`src/rtl/playseq_pkg.sv`:
```
// Shared definitions for the PlaySeq button conditioning stage: FSM state
// encoding and a one-hot test used on the filtered button vector.
package playseq_pkg;

    typedef enum logic [1:0] {
        OCIOSO        = 2'b00,
        PRESSIONADO   = 2'b01,
        INVALIDO      = 2'b10,
        ESPERA_SOLTAR = 2'b11
    } estado_t;

    // True when exactly one bit of v is set (v & (v-1) clears the lowest set bit).
    function automatic logic eh_one_hot(input logic [31:0] v);
        return (v != 32'd0) && ((v & (v - 32'd1)) == 32'd0);
    endfunction

endpackage

```
`src/rtl/playseq_debounce_bit.sv`:
```
// One button bit: 2-FF synchroniser followed by a debounce counter that only
// lets the filtered level follow after DEBOUNCE_CYCLES consecutive stable cycles.
module playseq_debounce_bit
    import playseq_pkg::*;
#(
    parameter int DEBOUNCE_CYCLES = 20,
    parameter int CW              = $clog2(DEBOUNCE_CYCLES + 1)
) (
    input  logic clock,
    input  logic reset,
    input  logic bruto,
    output logic filtrado
);

    logic          sinc1_q;
    logic          sinc_q;
    logic          filt_q;
    logic          filt_d;
    logic [CW-1:0] cnt_q;
    logic [CW-1:0] cnt_d;

    always_ff @(posedge clock or posedge reset) begin
        if (reset) begin
            sinc1_q <= 1'b0;
            sinc_q  <= 1'b0;
            filt_q  <= 1'b0;
            cnt_q   <= '0;
        end else begin
            sinc1_q <= bruto;
            sinc_q  <= sinc1_q;
            filt_q  <= filt_d;
            cnt_q   <= cnt_d;
        end
    end

    // The counter value DEBOUNCE_CYCLES-1 plus the current differing cycle
    // makes DEBOUNCE_CYCLES stable cycles, so the level is taken on that edge.
    always_comb begin
        filt_d = filt_q;
        cnt_d  = '0;
        if (sinc_q != filt_q) begin
            if (cnt_q == CW'(DEBOUNCE_CYCLES - 1)) begin
                filt_d = sinc_q;
            end else begin
                cnt_d = cnt_q + 1'b1;
            end
        end
    end

    assign filtrado = filt_q;

endmodule

```
`src/rtl/playseq_condiciona_botoes.sv`:
```
// Conditions raw push buttons for the PlaySeq datapath: per-bit debounce, then an
// FSM that emits a held one-hot vector, an accept pulse and a multi-press reject pulse.
// Optional rejected-press counter enabled by defining PLAYSEQ_CONTA_REJEICOES_EN.
module playseq_condiciona_botoes
    import playseq_pkg::*;
#(
    parameter int N               = 4,
    parameter int DEBOUNCE_CYCLES = 20
) (
    input  logic         clock,
    input  logic         reset,
    input  logic [N-1:0] botoes_brutos,
    input  logic         habilita,
    output logic [N-1:0] botoes,
    output logic         jogada_pulso,
    output logic         jogada_invalida,
    output logic [1:0]   db_estado,
    output logic [3:0]   db_rejeicoes
);

    localparam int CW = $clog2(DEBOUNCE_CYCLES + 1);

    logic [N-1:0] filtrado;

    for (genvar i = 0; i < N; i++) begin : g_db
        playseq_debounce_bit #(
            .DEBOUNCE_CYCLES (DEBOUNCE_CYCLES),
            .CW              (CW)
        ) u_db (
            .clock    (clock),
            .reset    (reset),
            .bruto    (botoes_brutos[i]),
            .filtrado (filtrado[i])
        );
    end

    estado_t      estado_q, estado_d;
    logic [N-1:0] trava_q, trava_d;
    logic [N-1:0] botoes_q, botoes_d;
    logic         pulso_q, pulso_d;
    logic         inval_q, inval_d;
    logic         one_hot;

    assign one_hot = eh_one_hot(32'(filtrado));

    always_ff @(posedge clock or posedge reset) begin
        if (reset) begin
            estado_q <= OCIOSO;
            trava_q  <= '0;
            botoes_q <= '0;
            pulso_q  <= 1'b0;
            inval_q  <= 1'b0;
        end else begin
            estado_q <= estado_d;
            trava_q  <= trava_d;
            botoes_q <= botoes_d;
            pulso_q  <= pulso_d;
            inval_q  <= inval_d;
        end
    end

    // Outputs are computed together with the next state so they are registered
    // and line up with db_estado.
    always_comb begin
        estado_d = estado_q;
        trava_d  = trava_q;
        botoes_d = '0;
        pulso_d  = 1'b0;
        inval_d  = 1'b0;
        unique case (estado_q)
            OCIOSO: begin
                if (filtrado != '0) begin
                    if (!habilita) begin
                        estado_d = ESPERA_SOLTAR;
                    end else if (one_hot) begin
                        estado_d = PRESSIONADO;
                        trava_d  = filtrado;
                        botoes_d = filtrado;
                        pulso_d  = 1'b1;
                    end else begin
                        estado_d = INVALIDO;
                        inval_d  = 1'b1;
                    end
                end
            end
            PRESSIONADO: begin
                botoes_d = trava_q;
                if (filtrado == '0) begin
                    estado_d = OCIOSO;
                    botoes_d = '0;
                end else if (filtrado != trava_q) begin
                    estado_d = ESPERA_SOLTAR;
                    botoes_d = '0;
                end
            end
            INVALIDO, ESPERA_SOLTAR: begin
                if (filtrado == '0) begin
                    estado_d = OCIOSO;
                end
            end
            default: estado_d = OCIOSO;
        endcase
    end

    assign botoes          = botoes_q;
    assign jogada_pulso    = pulso_q;
    assign jogada_invalida = inval_q;
    assign db_estado       = estado_q;

`ifdef PLAYSEQ_CONTA_REJEICOES_EN
    logic       rejeita;
    logic [3:0] rej_q;

    // A rejection is either a multi-press seen from idle or a second button
    // added on top of an accepted one.
    assign rejeita = inval_d || ((estado_q == PRESSIONADO) && (estado_d == ESPERA_SOLTAR));

    always_ff @(posedge clock or posedge reset) begin
        if (reset) begin
            rej_q <= 4'd0;
        end else if (rejeita && (rej_q != 4'hF)) begin
            rej_q <= rej_q + 4'd1;
        end
    end

    assign db_rejeicoes = rej_q;
`else
    assign db_rejeicoes = 4'b0000;
`endif

endmodule

```
`config.mk`:
```
export PLATFORM = asap7
export DESIGN_NAME = playseq_condiciona_botoes
export DESIGN_NICKNAME = d
export VERILOG_FILES = /design/src/rtl/playseq_pkg.sv /design/src/rtl/playseq_debounce_bit.sv /design/src/rtl/playseq_condiciona_botoes.sv
export SDC_FILE = /design/constraint.sdc
export NUM_CORES = 1
export LEC_CHECK = 0
export ABC_AREA = 1
export BUFFER_PORTS_ARGS = -buffer_cell BUFx2_ASAP7_75t_R
export CAP_MARGIN = 20
export CORE_MARGIN = 1.2
export CORE_UTILIZATION = 50
export CORNER = TC
export CTS_CLUSTER_SIZE = 20
export DETAILED_ROUTE_END_ITERATION = 12
export PLACE_DENSITY_LB_ADDON = 0.3
export SLEW_MARGIN = 10
export SYNTH_ARGS = -nofsm -noshare
export SYNTH_HDL_FRONTEND = slang
export SYNTH_SLANG_ARGS = --single-unit
export TNS_END_PERCENT = 1
```
`constraint.sdc`:
```
# times in ps, capacitances in fF
create_clock -name clock -period 320 [get_ports clock]
set_input_delay 16 -clock clock [delete_from_list [all_inputs] [get_ports clock]]
set_output_delay 16 -clock clock [all_outputs]
set_load 10 [all_outputs]
```
==> results of run 1 <==
## cells by family (layout without fill, tap and decap cells)
family	Yosys count	in the layout	share of synthesized area, %
flops	44	44	52.0
compound gates	30	30	10.1
other cells	2	48	0.273
xor+xnor	17	17	8.50
buf+inv	58	85	10.5
simple gates	59	59	18.6
## registers in the layout (all words and copies together), names as in the netlist
name / cells
jogada_pulso: 1
g_db.u_db.filtrado: 4
trava_q: 4
g_db.u_db.cnt_q: 20
db_estado: 2
g_db.u_db.sinc1_q: 4
g_db.u_db.sinc_q: 4
botoes: 4
jogada_invalida: 1
## metrics by stage
step | area, sq um | power, W
finish | 37.4 | 0.000218
global placement | 35.8 | 0.000137
CTS | 37.4 | 0.000219
floorplan | 34.1 | 0.000134
detailed placement | 35.8 | 0.000137
global route | 37.4 | 0.000225
## worst max path at each step
stage                          endpoint                               from  cells past startpoint
2_1_floorplan  db_estado[1]$_DFFE_PP0P_           db_estado[1]$_DFFE_PP0P_                      5
6_report       db_estado[1]$_DFFE_PP0P_  g_db[2].u_db.filtrado$_DFFE_PP0P_                      6
3_3_place_gp   db_estado[1]$_DFFE_PP0P_  g_db[2].u_db.filtrado$_DFFE_PP0P_                      6
3_5_place_dp   db_estado[1]$_DFFE_PP0P_  g_db[2].u_db.filtrado$_DFFE_PP0P_                      6
5_1_grt        db_estado[1]$_DFFE_PP0P_  g_db[2].u_db.filtrado$_DFFE_PP0P_                      6
4_1_cts        db_estado[1]$_DFFE_PP0P_  g_db[2].u_db.filtrado$_DFFE_PP0P_                      6
## routing by layer
layer	GRT usage [%]	vias up
M1	-	730
M2	10.9	1015
M3	11.0	62
M4	1.43	16
M5	1.83	0
M6	0	0
M7	0	-
## placed cells by master (no fill, tap or decap), types with 2 or more instances in the layout
master / synthesis / layout
AOI21x1: 4 / 4
NAND3x1: 5 / 5
NAND2x1: 8 / 8
XNOR2x2: 11 / 11
OAI21x1: 15 / 15
NAND2x2: 2 / 2
TIELOx1: 1 / 4
NOR2x1: 10 / 10
BUFx2: 4 / 32
OR4x1: 3 / 3
AO21x1: 9 / 9
INVx1: 49 / 48
XOR2x2: 6 / 6
AND3x1: 22 / 22
AND2x2: 7 / 7
TIEHIx1: 1 / 44
DFFASRHQNx1: 44 / 44
## where the power goes
| part | leakage [nW] | switching, W | internal, W |
|---|---|---|---|
| registers | 6.69 | 0.00000345 | 0.000105 |
| clock network | 0.750 | 0.0000509 | 0.0000306 |
| logic | 17.6 | 0.0000175 | 0.00000969 |
| total | 25.0 | 0.0000718 | 0.000146 |
## layout make-up
cell class,instances,area [sq um]
fillers,339,24.8
flip-flops and latches,44,16.7
multi-input cells,106,11.9
inverters,50,2.27
tie cells,48,2.10
repair buffers,28,2.06
well taps,58,1.69
clock buffers,6,0.569
clock inverters,1,0.0875
## timing repair
item	in CTS	in global routing
hold endpoints to repair	10	0
setup buffers	0	0
hold buffers	13	0
resized for setup	0	0
setup endpoints to repair	0	0
==> flow_metrics.env, run 1 <==
export IMPL_start_kind="flop"
export IMPL_drive_gt1_share_pct=23.3
export IMPL_wl_m2_microns=164
export IMPL_failed_checks="hold timing"
export IMPL_cap_viol_max_count=0
export IMPL_yosys_warnings=1
export IMPL_synth_ff_type="DFFASRHQNx1"
export IMPL_worstPathRequired_ps=357
export IMPL_cts_buffer_depth=2
export IMPL_ys_types=24
export IMPL_die_area_sq_um=108
export IMPL_fmaxAchievable_mhz=3740
export IMPL_grt_pass1_vias=1733
export IMPL_hold_slack_ps=-0.620
export IMPL_root_buffer="BUFx2"
export IMPL_synth_top_cell_area_share_pct=52.0
export IMPL_synth_seq_cells=44
export IMPL_r2r_cells=6
export IMPL_syn_inst=210
export IMPL_die_w_microns=10.4
export IMPL_hpwl_microns=306
export IMPL_dp_cells=321
export IMPL_place_ws_ps=55.1
export IMPL_worstPathCellList="NAND2x2 > INVx1 > AO21x1 > NOR2x1 > AOI21x1 > OAI21x1"
export IMPL_grt_pass1_wl_microns=755
export IMPL_dr_max_layer_used="M5"
export IMPL_fin_crit_ps=267
export IMPL_num_rows=29
export IMPL_fin_tns_setup_ps=0
export IMPL_grt_usage_pct=5.19
export IMPL_cts_made_buffers=5
export IMPL_clkSinkCount=44
export IMPL_syn2layout_area_growth_pct=16.6
export IMPL_cp_num_buf_inv=1
export IMPL_r2r_slack_ps=53
export IMPL_post_synth_top_count_cell="INVx1"
export IMPL_r2r_start="g_db[2].u_db.filtrado$_DFFE_PP0P_"
export IMPL_final_net_count=290
export IMPL_synth_area_top_cells="DFFASRHQNx1, INVx1, AND3x1"
export IMPL_grt_max_degree=45
export IMPL_dr_wl_m3_microns=217
export IMPL_worstHoldPathType="in2async"
export IMPL_slowest_delay_ps=100
export IMPL_vias_per_cell=5.35
export IMPL_antenna_left=0
export IMPL_cp_end_kind="flop"
export IMPL_relSlewSlack_pct=42.2
export IMPL_cp_arrival_ps=304
export IMPL_max_slew_worst_pin_slew_ps=185
export IMPL_synth_top_cell_by_area="DFFASRHQNx1"
export IMPL_outcome="finished, violations left"
export IMPL_syn_area_sq_um=32.1
export IMPL_initial_core_util_pct=51.6
export IMPL_num_antenna_cells=0
export IMPL_insertion_delay_ps=54
export IMPL_r2r_end="db_estado[1]$_DFFE_PP0P_"
export IMPL_critPathMaxFanout=7
export IMPL_gp_congestion=0.548
export IMPL_p_leak_nw=25.0
export IMPL_fin_util_pct=60.1
export IMPL_wl_per_cell_microns=1.22
export IMPL_wl_microns=417
export IMPL_period_share_pct=83.5
export IMPL_portBuffers=14
export IMPL_cts_tree="done"
export IMPL_syn_mean_instance_area_sq_um=0.153
export IMPL_first_pass_iters=3
export IMPL_ys_seq_area_share_pct=52.0
export IMPL_drc=0
export IMPL_ir_drop_mv=2.07
export IMPL_overflow=0
export IMPL_coreArea_sq_um=62.2
export IMPL_async_reset_ff_share_pct=100
export IMPL_wl_m4_microns=21
export IMPL_cpMaxStageDelayCell="DFFASRHQNx1"
export IMPL_clock_skew_ps=5.73
export IMPL_fin_cells=341
export IMPL_finalHoldViolations=8
export IMPL_cts_clk_slew_worst_paths_ps=39
export IMPL_synth_common_cells="INVx1, DFFASRHQNx1, AND3x1, OAI21x1, XNOR2x2"
export IMPL_vias=1823
export IMPL_io_pins=19
export IMPL_drt_iter0_markers=40
export IMPL_crit_family="flip-flops"
export IMPL_rsz0062_at_grt="no"
export IMPL_setup_viol=0
export IMPL_final_max_slew_viol_count=0
export IMPL_crit_type="reg2reg"
export IMPL_power_density_nw_per_um2=5820
export IMPL_die_h_microns=10.4
export IMPL_setup_slack_ps=52.9
export IMPL_htree_levels=2
Power figures use the tool's default switching activity.
==> run 2: changes to the inputs <==
==> constraint.sdc (replaced) <==
# times in ps, capacitances in fF
create_clock -name clock -period 240 [get_ports clock]
set_input_delay 12 -clock clock [delete_from_list [all_inputs] [get_ports clock]]
set_output_delay 12 -clock clock [all_outputs]
set_load 10 [all_outputs]
==> run 2 against run 1 <==
The flow finishes with violations (setup timing). First-iteration DRC count fell by 2.5%. Power rose by 36%. Cell count rose by 4.4%. Sequential power rose by 33%. Clock-buffer cell count rose by 1. Clock power rose by 37%. Die area did not move. Non-clock buffer count rose by 14. Flip-flop and latch count did not move. Global-route usage rose by 0.22 points. Largest power group unchanged.
==> flow_metrics.env, run 2 (synthesis gave the netlist of run 1 again) <==
export IMPL_start_kind="flop"
export IMPL_period_share_pct=100
export IMPL_cp_end_kind="flop"
export IMPL_fin_tns_setup_ps=-1.16
export IMPL_drive_gt1_share_pct=28.9
export IMPL_power_density_nw_per_um2=7580
export IMPL_critPathMaxFanout=6
export IMPL_outcome="finished, violations left"
export IMPL_cts_buffer_depth=2
export IMPL_nFillCells=326
export IMPL_cts_tree="done"
export IMPL_layout_common_cells="INVx1, DFFASRHQNx1, TIEHIx1"
export IMPL_syn2layout_area_growth_pct=21.3
export IMPL_cts_made_buffers=5
export IMPL_setup_viol=1
export IMPL_overflow=0
export IMPL_antenna_left=0
export IMPL_gp_congestion=0.576
export IMPL_fin_util_pct=62.6
export IMPL_grt_usage_pct=5.41
export IMPL_wl_m4_microns=24
export IMPL_wl_per_cell_microns=1.20
export IMPL_p_leak_nw=27.9
export IMPL_root_buffer="BUFx2"
export IMPL_relSlewSlack_pct=38.8
export IMPL_hpwl_microns=315
export IMPL_final_net_count=304
export IMPL_wl_m2_microns=157
export IMPL_io_pins=19
export IMPL_drt_iter0_markers=39
export IMPL_fmaxAchievable_mhz=4150
export IMPL_die_area_sq_um=108
export IMPL_cap_viol_max_count=0
export IMPL_clock_skew_ps=5.76
export IMPL_grt_max_degree=45
export IMPL_failed_checks="setup timing"
export IMPL_top_register="g_db.u_db.cnt_q"
export IMPL_insertion_delay_ps=55
export IMPL_initial_core_util_pct=51.6
export IMPL_dp_cells=327
export IMPL_vias=1896
export IMPL_cp_arrival_ps=279
export IMPL_fin_cells=356
export IMPL_vias_per_cell=5.33
export IMPL_die_w_microns=10.4
export IMPL_grt_pass1_wl_microns=770
export IMPL_largest_reg_flops=20
export IMPL_wl_microns=428
export IMPL_portBuffers=14
export IMPL_htree_levels=2
export IMPL_fin_crit_ps=241
export IMPL_die_h_microns=10.4
export IMPL_coreArea_sq_um=62.2
export IMPL_num_rows=29
export IMPL_final_max_slew_viol_count=0
export IMPL_final_common_cell="INVx1"
export IMPL_finalHoldViolations=0
export IMPL_cts_clk_slew_worst_paths_ps=40
export IMPL_rsz0062_at_grt="yes"
export IMPL_crit_type="reg2reg"
export IMPL_worstPathRequired_ps=277
export IMPL_clkSinkCount=44
export IMPL_dr_wl_m3_microns=233
export IMPL_drc=0
export IMPL_setup_slack_ps=-1.16
export IMPL_grt_pass1_vias=1741
export IMPL_max_slew_worst_pin_slew_ps=196
export IMPL_worstHoldPathType="in2async"
export IMPL_num_antenna_cells=0
export IMPL_ir_drop_mv=2.50
export IMPL_first_pass_iters=4
-- run 2: final cells by class --
class / count / area [sq um] / area share (%)
well taps: 58 / 1.69 / 4.35
flip-flops and latches: 44 / 16.7 / 42.9
repair buffers: 42 / 3.31 / 8.51
clock inverters: 1 / 0.0729 / 0.187
tie cells: 48 / 2.10 / 5.40
multi-input cells: 106 / 12.1 / 31.1
inverters: 50 / 2.29 / 5.88
clock buffers: 7 / 0.642 / 1.65
-- run 2: stage by stage --
stage | area (sq um) | hold WS, ps | total power [W] | setup WS, ps
after global placement | 36.4 | 17.4 | 0.000182 | 2.00
after global routing | 38.9 | 6.95 | 0.000307 | -10.3
after detailed placement | 36.4 | 17.5 | 0.000183 | -1.70
final | 38.9 | 5.56 | 0.000295 | -1.16
after floorplan | 34.1 | 1.62 | 0.000179 | 7.17
after CTS | 38.7 | 10.5 | 0.000298 | -1.22
-- run 2: what timing repair did --
| item | 4_1_cts | 5_1_grt |
|---|---|---|
| gates resized for setup | 3 | 1 |
| hold buffers | 19 | 0 |
| setup endpoints to repair | 8 | 9 |
| hold endpoints to repair | 48 | 0 |
| cloned | 0 | 0 |
| setup buffers | 0 | 2 |
| pin swaps | 1 | 7 |
-- run 2: worst paths after layout --
kind	from	cells after the start	endpoint	slack [ps]
max	g_db[1].u_db.filtrado$_DFFE_PP0P_	6	trava_q[3]$_DFFE_PP0P_	-1
min	reset	3	g_db[3].u_db.cnt_q[0]$_DFF_PP0_	6
max reg2reg	g_db[1].u_db.filtrado$_DFFE_PP0P_	6	trava_q[3]$_DFFE_PP0P_	-1
min reg2reg	g_db[1].u_db.sinc1_q$_DFF_PP0_	1	g_db[1].u_db.sinc_q$_DFF_PP0_	43
max in group asynchronous	reset	3	jogada_invalida$_DFF_PP0_	183
min in group clock	habilita	5	trava_q[2]$_DFFE_PP0P_	9
-- run 2: where the power goes --
group	switching (W)	internal [W]
registers	0.00000468	0.000141
clock network	0.0000673	0.0000445
logic	0.0000236	0.0000143
total	0.0000956	0.000199
-- run 2: worst max-delay path, stage by stage, from the launching register on --
cell,delay (ps)
DFFASRHQNx1,86
NAND2x2,24
XOR2x2,35
NAND3x2,30
BUFx3,27
OAI21x1,11
OAI21x1,10
-- run 2: per-layer routing --
| layer | vias to the layer above | global-route usage (%) | part of all wire (%) |
|---|---|---|---|
| M4 | 15 | 1.88 | 5.6 |
| M5 | 0 | 1.75 | 3.0 |
| M2 | 1051 | 11.5 | 37 |
| M7 | - | 0 | 0 |
| M6 | 0 | 0 | 0 |
| M3 | 71 | 11.2 | 54 |
| M1 | 759 | - | - |
==> run 3: changes to the inputs <==
--- a/config.mk
+++ b/config.mk
@@ -14,6 +14,8 @@
 export CTS_CLUSTER_SIZE = 20
 export DETAILED_ROUTE_END_ITERATION = 12
 export PLACE_DENSITY_LB_ADDON = 0.3
+export REMOVE_ABC_BUFFERS = 1
+export SETUP_SLACK_MARGIN = 2.0
 export SLEW_MARGIN = 10
 export SYNTH_ARGS = -nofsm -noshare
 export SYNTH_HDL_FRONTEND = slang
==> constraint.sdc (replaced) <==
# times in ps, capacitances in fF
create_clock -name clock -period 240 [get_ports clock]
set_input_delay 12 -clock clock [delete_from_list [all_inputs] [get_ports clock]]
set_output_delay 12 -clock clock [all_outputs]
set_load 2 [all_outputs]
==> run 3 against run 2 <==
The flow now finishes without violations. Critical path depth unchanged. First-iteration DRC count grew 2.6%. Global-route usage is 0.084 points lower. Worst setup slack improved by 4.2 ps. Via count fell by 1.3%. Utilization is 0.87 points higher. Clock-buffer cell count unchanged. Sequential power is essentially flat. Non-clock buffer count grew 8. Critical path type unchanged. Critical endpoint is now trava_q[0]$_DFFE_PP0P_. Largest cell class unchanged.
==> flow_metrics.env, run 3 (synthesis gave the netlist of run 1 again) <==
export IMPL_largest_reg_flops=20
export IMPL_start_kind="flop"
export IMPL_io_pins=19
export IMPL_overflow=0
export IMPL_drc=0
export IMPL_dr_wl_m3_microns=234
export IMPL_gp_congestion=0.556
export IMPL_portBuffers=14
export IMPL_cts_made_buffers=5
export IMPL_pwr_share_comb_pct=11.8
export IMPL_hold_slack_ps=10.7
export IMPL_crit_type="reg2reg"
export IMPL_power_frac_clock_pct=38.6
export IMPL_antenna_left=0
export IMPL_switchingPower_w=0.0000888
export IMPL_clkSinkCount=44
export IMPL_p_leak_nw=28.9
export IMPL_cts_tree="done"
export IMPL_relSlewSlack_pct=59.0
export IMPL_r2r_cells=6
export IMPL_max_slew_worst_pin_slew_ps=131
export IMPL_coreArea_sq_um=62.2
export IMPL_slowest_delay_ps=82
export IMPL_htree_levels=2
export IMPL_r2r_slack_ps=3
export IMPL_insertion_delay_ps=53
export IMPL_final_net_count=312
export IMPL_root_buffer="BUFx2"
export IMPL_top_register="g_db.u_db.cnt_q"
export IMPL_initial_core_util_pct=51.6
export IMPL_period_share_pct=98.7
export IMPL_grt_max_degree=45
export IMPL_wl_microns=443
export IMPL_ir_drop_mv=2.00
export IMPL_hpwl_microns=326
export IMPL_drive_gt1_share_pct=29.5
export IMPL_cpMaxStageDelayCell="DFFASRHQNx1"
export IMPL_cts_clk_slew_worst_paths_ps=36
export IMPL_fin_crit_ps=237
export IMPL_cts_buffer_depth=2
export IMPL_grt_pass1_vias=1790
export IMPL_die_area_sq_um=108
export IMPL_fin_tns_setup_ps=0
export IMPL_clock_skew_ps=4.66
export IMPL_die_w_microns=10.4
export IMPL_grt_pass1_wl_microns=760
export IMPL_swShare_pct=30.3
export IMPL_cp_arrival_ps=286
export IMPL_finalHoldViolations=0
export IMPL_outcome="finished, final reports clean"
export IMPL_place_ws_ps=-5.03
export IMPL_worstPathCellList="NAND2x2 > XOR2x2 > NAND3x2 > NOR2x2 > INVx6 > OAI21x1"
export IMPL_p_int_w=0.000204
export IMPL_setup_viol=0
export IMPL_die_h_microns=10.4
export IMPL_wl_m4_microns=26
export IMPL_vias=1871
export IMPL_fmaxAchievable_mhz=4220
export IMPL_cap_viol_max_count=0
export IMPL_cp_end_kind="flop"
export IMPL_num_rows=29
export IMPL_drt_iter0_markers=40
export IMPL_num_antenna_cells=0
export IMPL_final_max_slew_viol_count=0
export IMPL_worstHoldPathType="in2async"
export IMPL_rsz0062_at_grt="yes"
export IMPL_first_pass_iters=4
export IMPL_worstPathRequired_ps=289
export IMPL_vias_per_cell=5.15
export IMPL_seqPwrFrac_pct=49.6
export IMPL_wl_per_cell_microns=1.22
export IMPL_grt_usage_pct=5.33
export IMPL_critPathMaxFanout=8
export IMPL_final_common_cell="INVx1"
export IMPL_setup_slack_ps=3.07
export IMPL_r2r_end="trava_q[0]$_DFFE_PP0P_"
export IMPL_r2r_start="g_db[1].u_db.filtrado$_DFFE_PP0P_"
export IMPL_wl_m2_microns=168
export IMPL_layout_common_cells="INVx1, DFFASRHQNx1, TIEHIx1"
export IMPL_power_density_nw_per_um2=7440
export IMPL_syn2layout_area_growth_pct=23.0
run 3: metrics by stage:
stage | utilization [%] | cell area, sq um | power (W) | instances
floorplan | - | 33.0 | 0.000175 | 248
finish | 63.5 | 39.4 | 0.000293 | 363
CTS | 62.0 | 38.5 | 0.000295 | 353
detailed placement | 58.9 | 36.6 | 0.000180 | 331
global placement | 58.9 | 36.6 | 0.000179 | 331
global route | 63.5 | 39.4 | 0.000304 | 363
run 3: worst max path at each step:
stage / start / to / slack, ps / depth (start not counted)
after CTS: g_db[2].u_db.filtrado$_DFFE_PP0P_ / botoes[3]$_DFF_PP0_ / -2 / 6
after global routing: g_db[2].u_db.filtrado$_DFFE_PP0P_ / db_estado[1]$_DFFE_PP0P_ / -5 / 7
final: g_db[1].u_db.filtrado$_DFFE_PP0P_ / trava_q[0]$_DFFE_PP0P_ / 3 / 6
after detailed placement: g_db[1].u_db.filtrado$_DFFE_PP0P_ / db_estado[1]$_DFFE_PP0P_ / -5 / 6
after global placement: g_db[1].u_db.filtrado$_DFFE_PP0P_ / db_estado[1]$_DFFE_PP0P_ / 1 / 6
after floorplan: g_db[2].u_db.filtrado$_DFFE_PP0P_ / db_estado[1]$_DFFE_PP0P_ / -9 / 6
run 3: layout make-up:
cell class              instances  area [sq um]
clock buffers                   7         0.714
fillers                       307          22.7
inverters                      50          2.26
multi-input cells             106          12.1
flip-flops and latches         44          16.7
well taps                      58          1.69
tie cells                      48          2.10
repair buffers                 50          3.89
run 3: power groups by stage:
stage	Combinational, W	Sequential, W	Clock, W
after floorplan	0.0000248	0.000150	0
after global placement	0.0000291	0.000150	0
after detailed placement	0.0000295	0.000150	0
after CTS	0.0000332	0.000145	0.000116
after global routing	0.0000373	0.000146	0.000121
final	0.0000347	0.000145	0.000113
run 3: what timing repair did:
item / 4_1_cts / 5_1_grt
pin swaps: 0 / 6
resized for setup: 1 / 2
setup buffers: 1 / 5
setup endpoints to repair: 8 / 9
hold buffers: 14 / 5
hold endpoints to repair: 55 / 5
run 3: critical path, delay by kind of cell, from the launching register on:
kind | cells | cell delay (ps)
AO/OA/AOI/OAI | 1 | 11
XOR/XNOR | 1 | 35
buffers and inverters | 1 | 17
flip-flops | 1 | 82
AND/OR/NAND/NOR | 3 | 83
run 3: metal layers:
metal,vias to the layer above,share of wire (%),global-route usage [%]
M5,0,2.9,1.53
M7,-,0,0
M4,14,5.9,2.17
M1,774,-,-
M6,0,0,0
M2,1021,38,11.4
M3,62,53,11.0
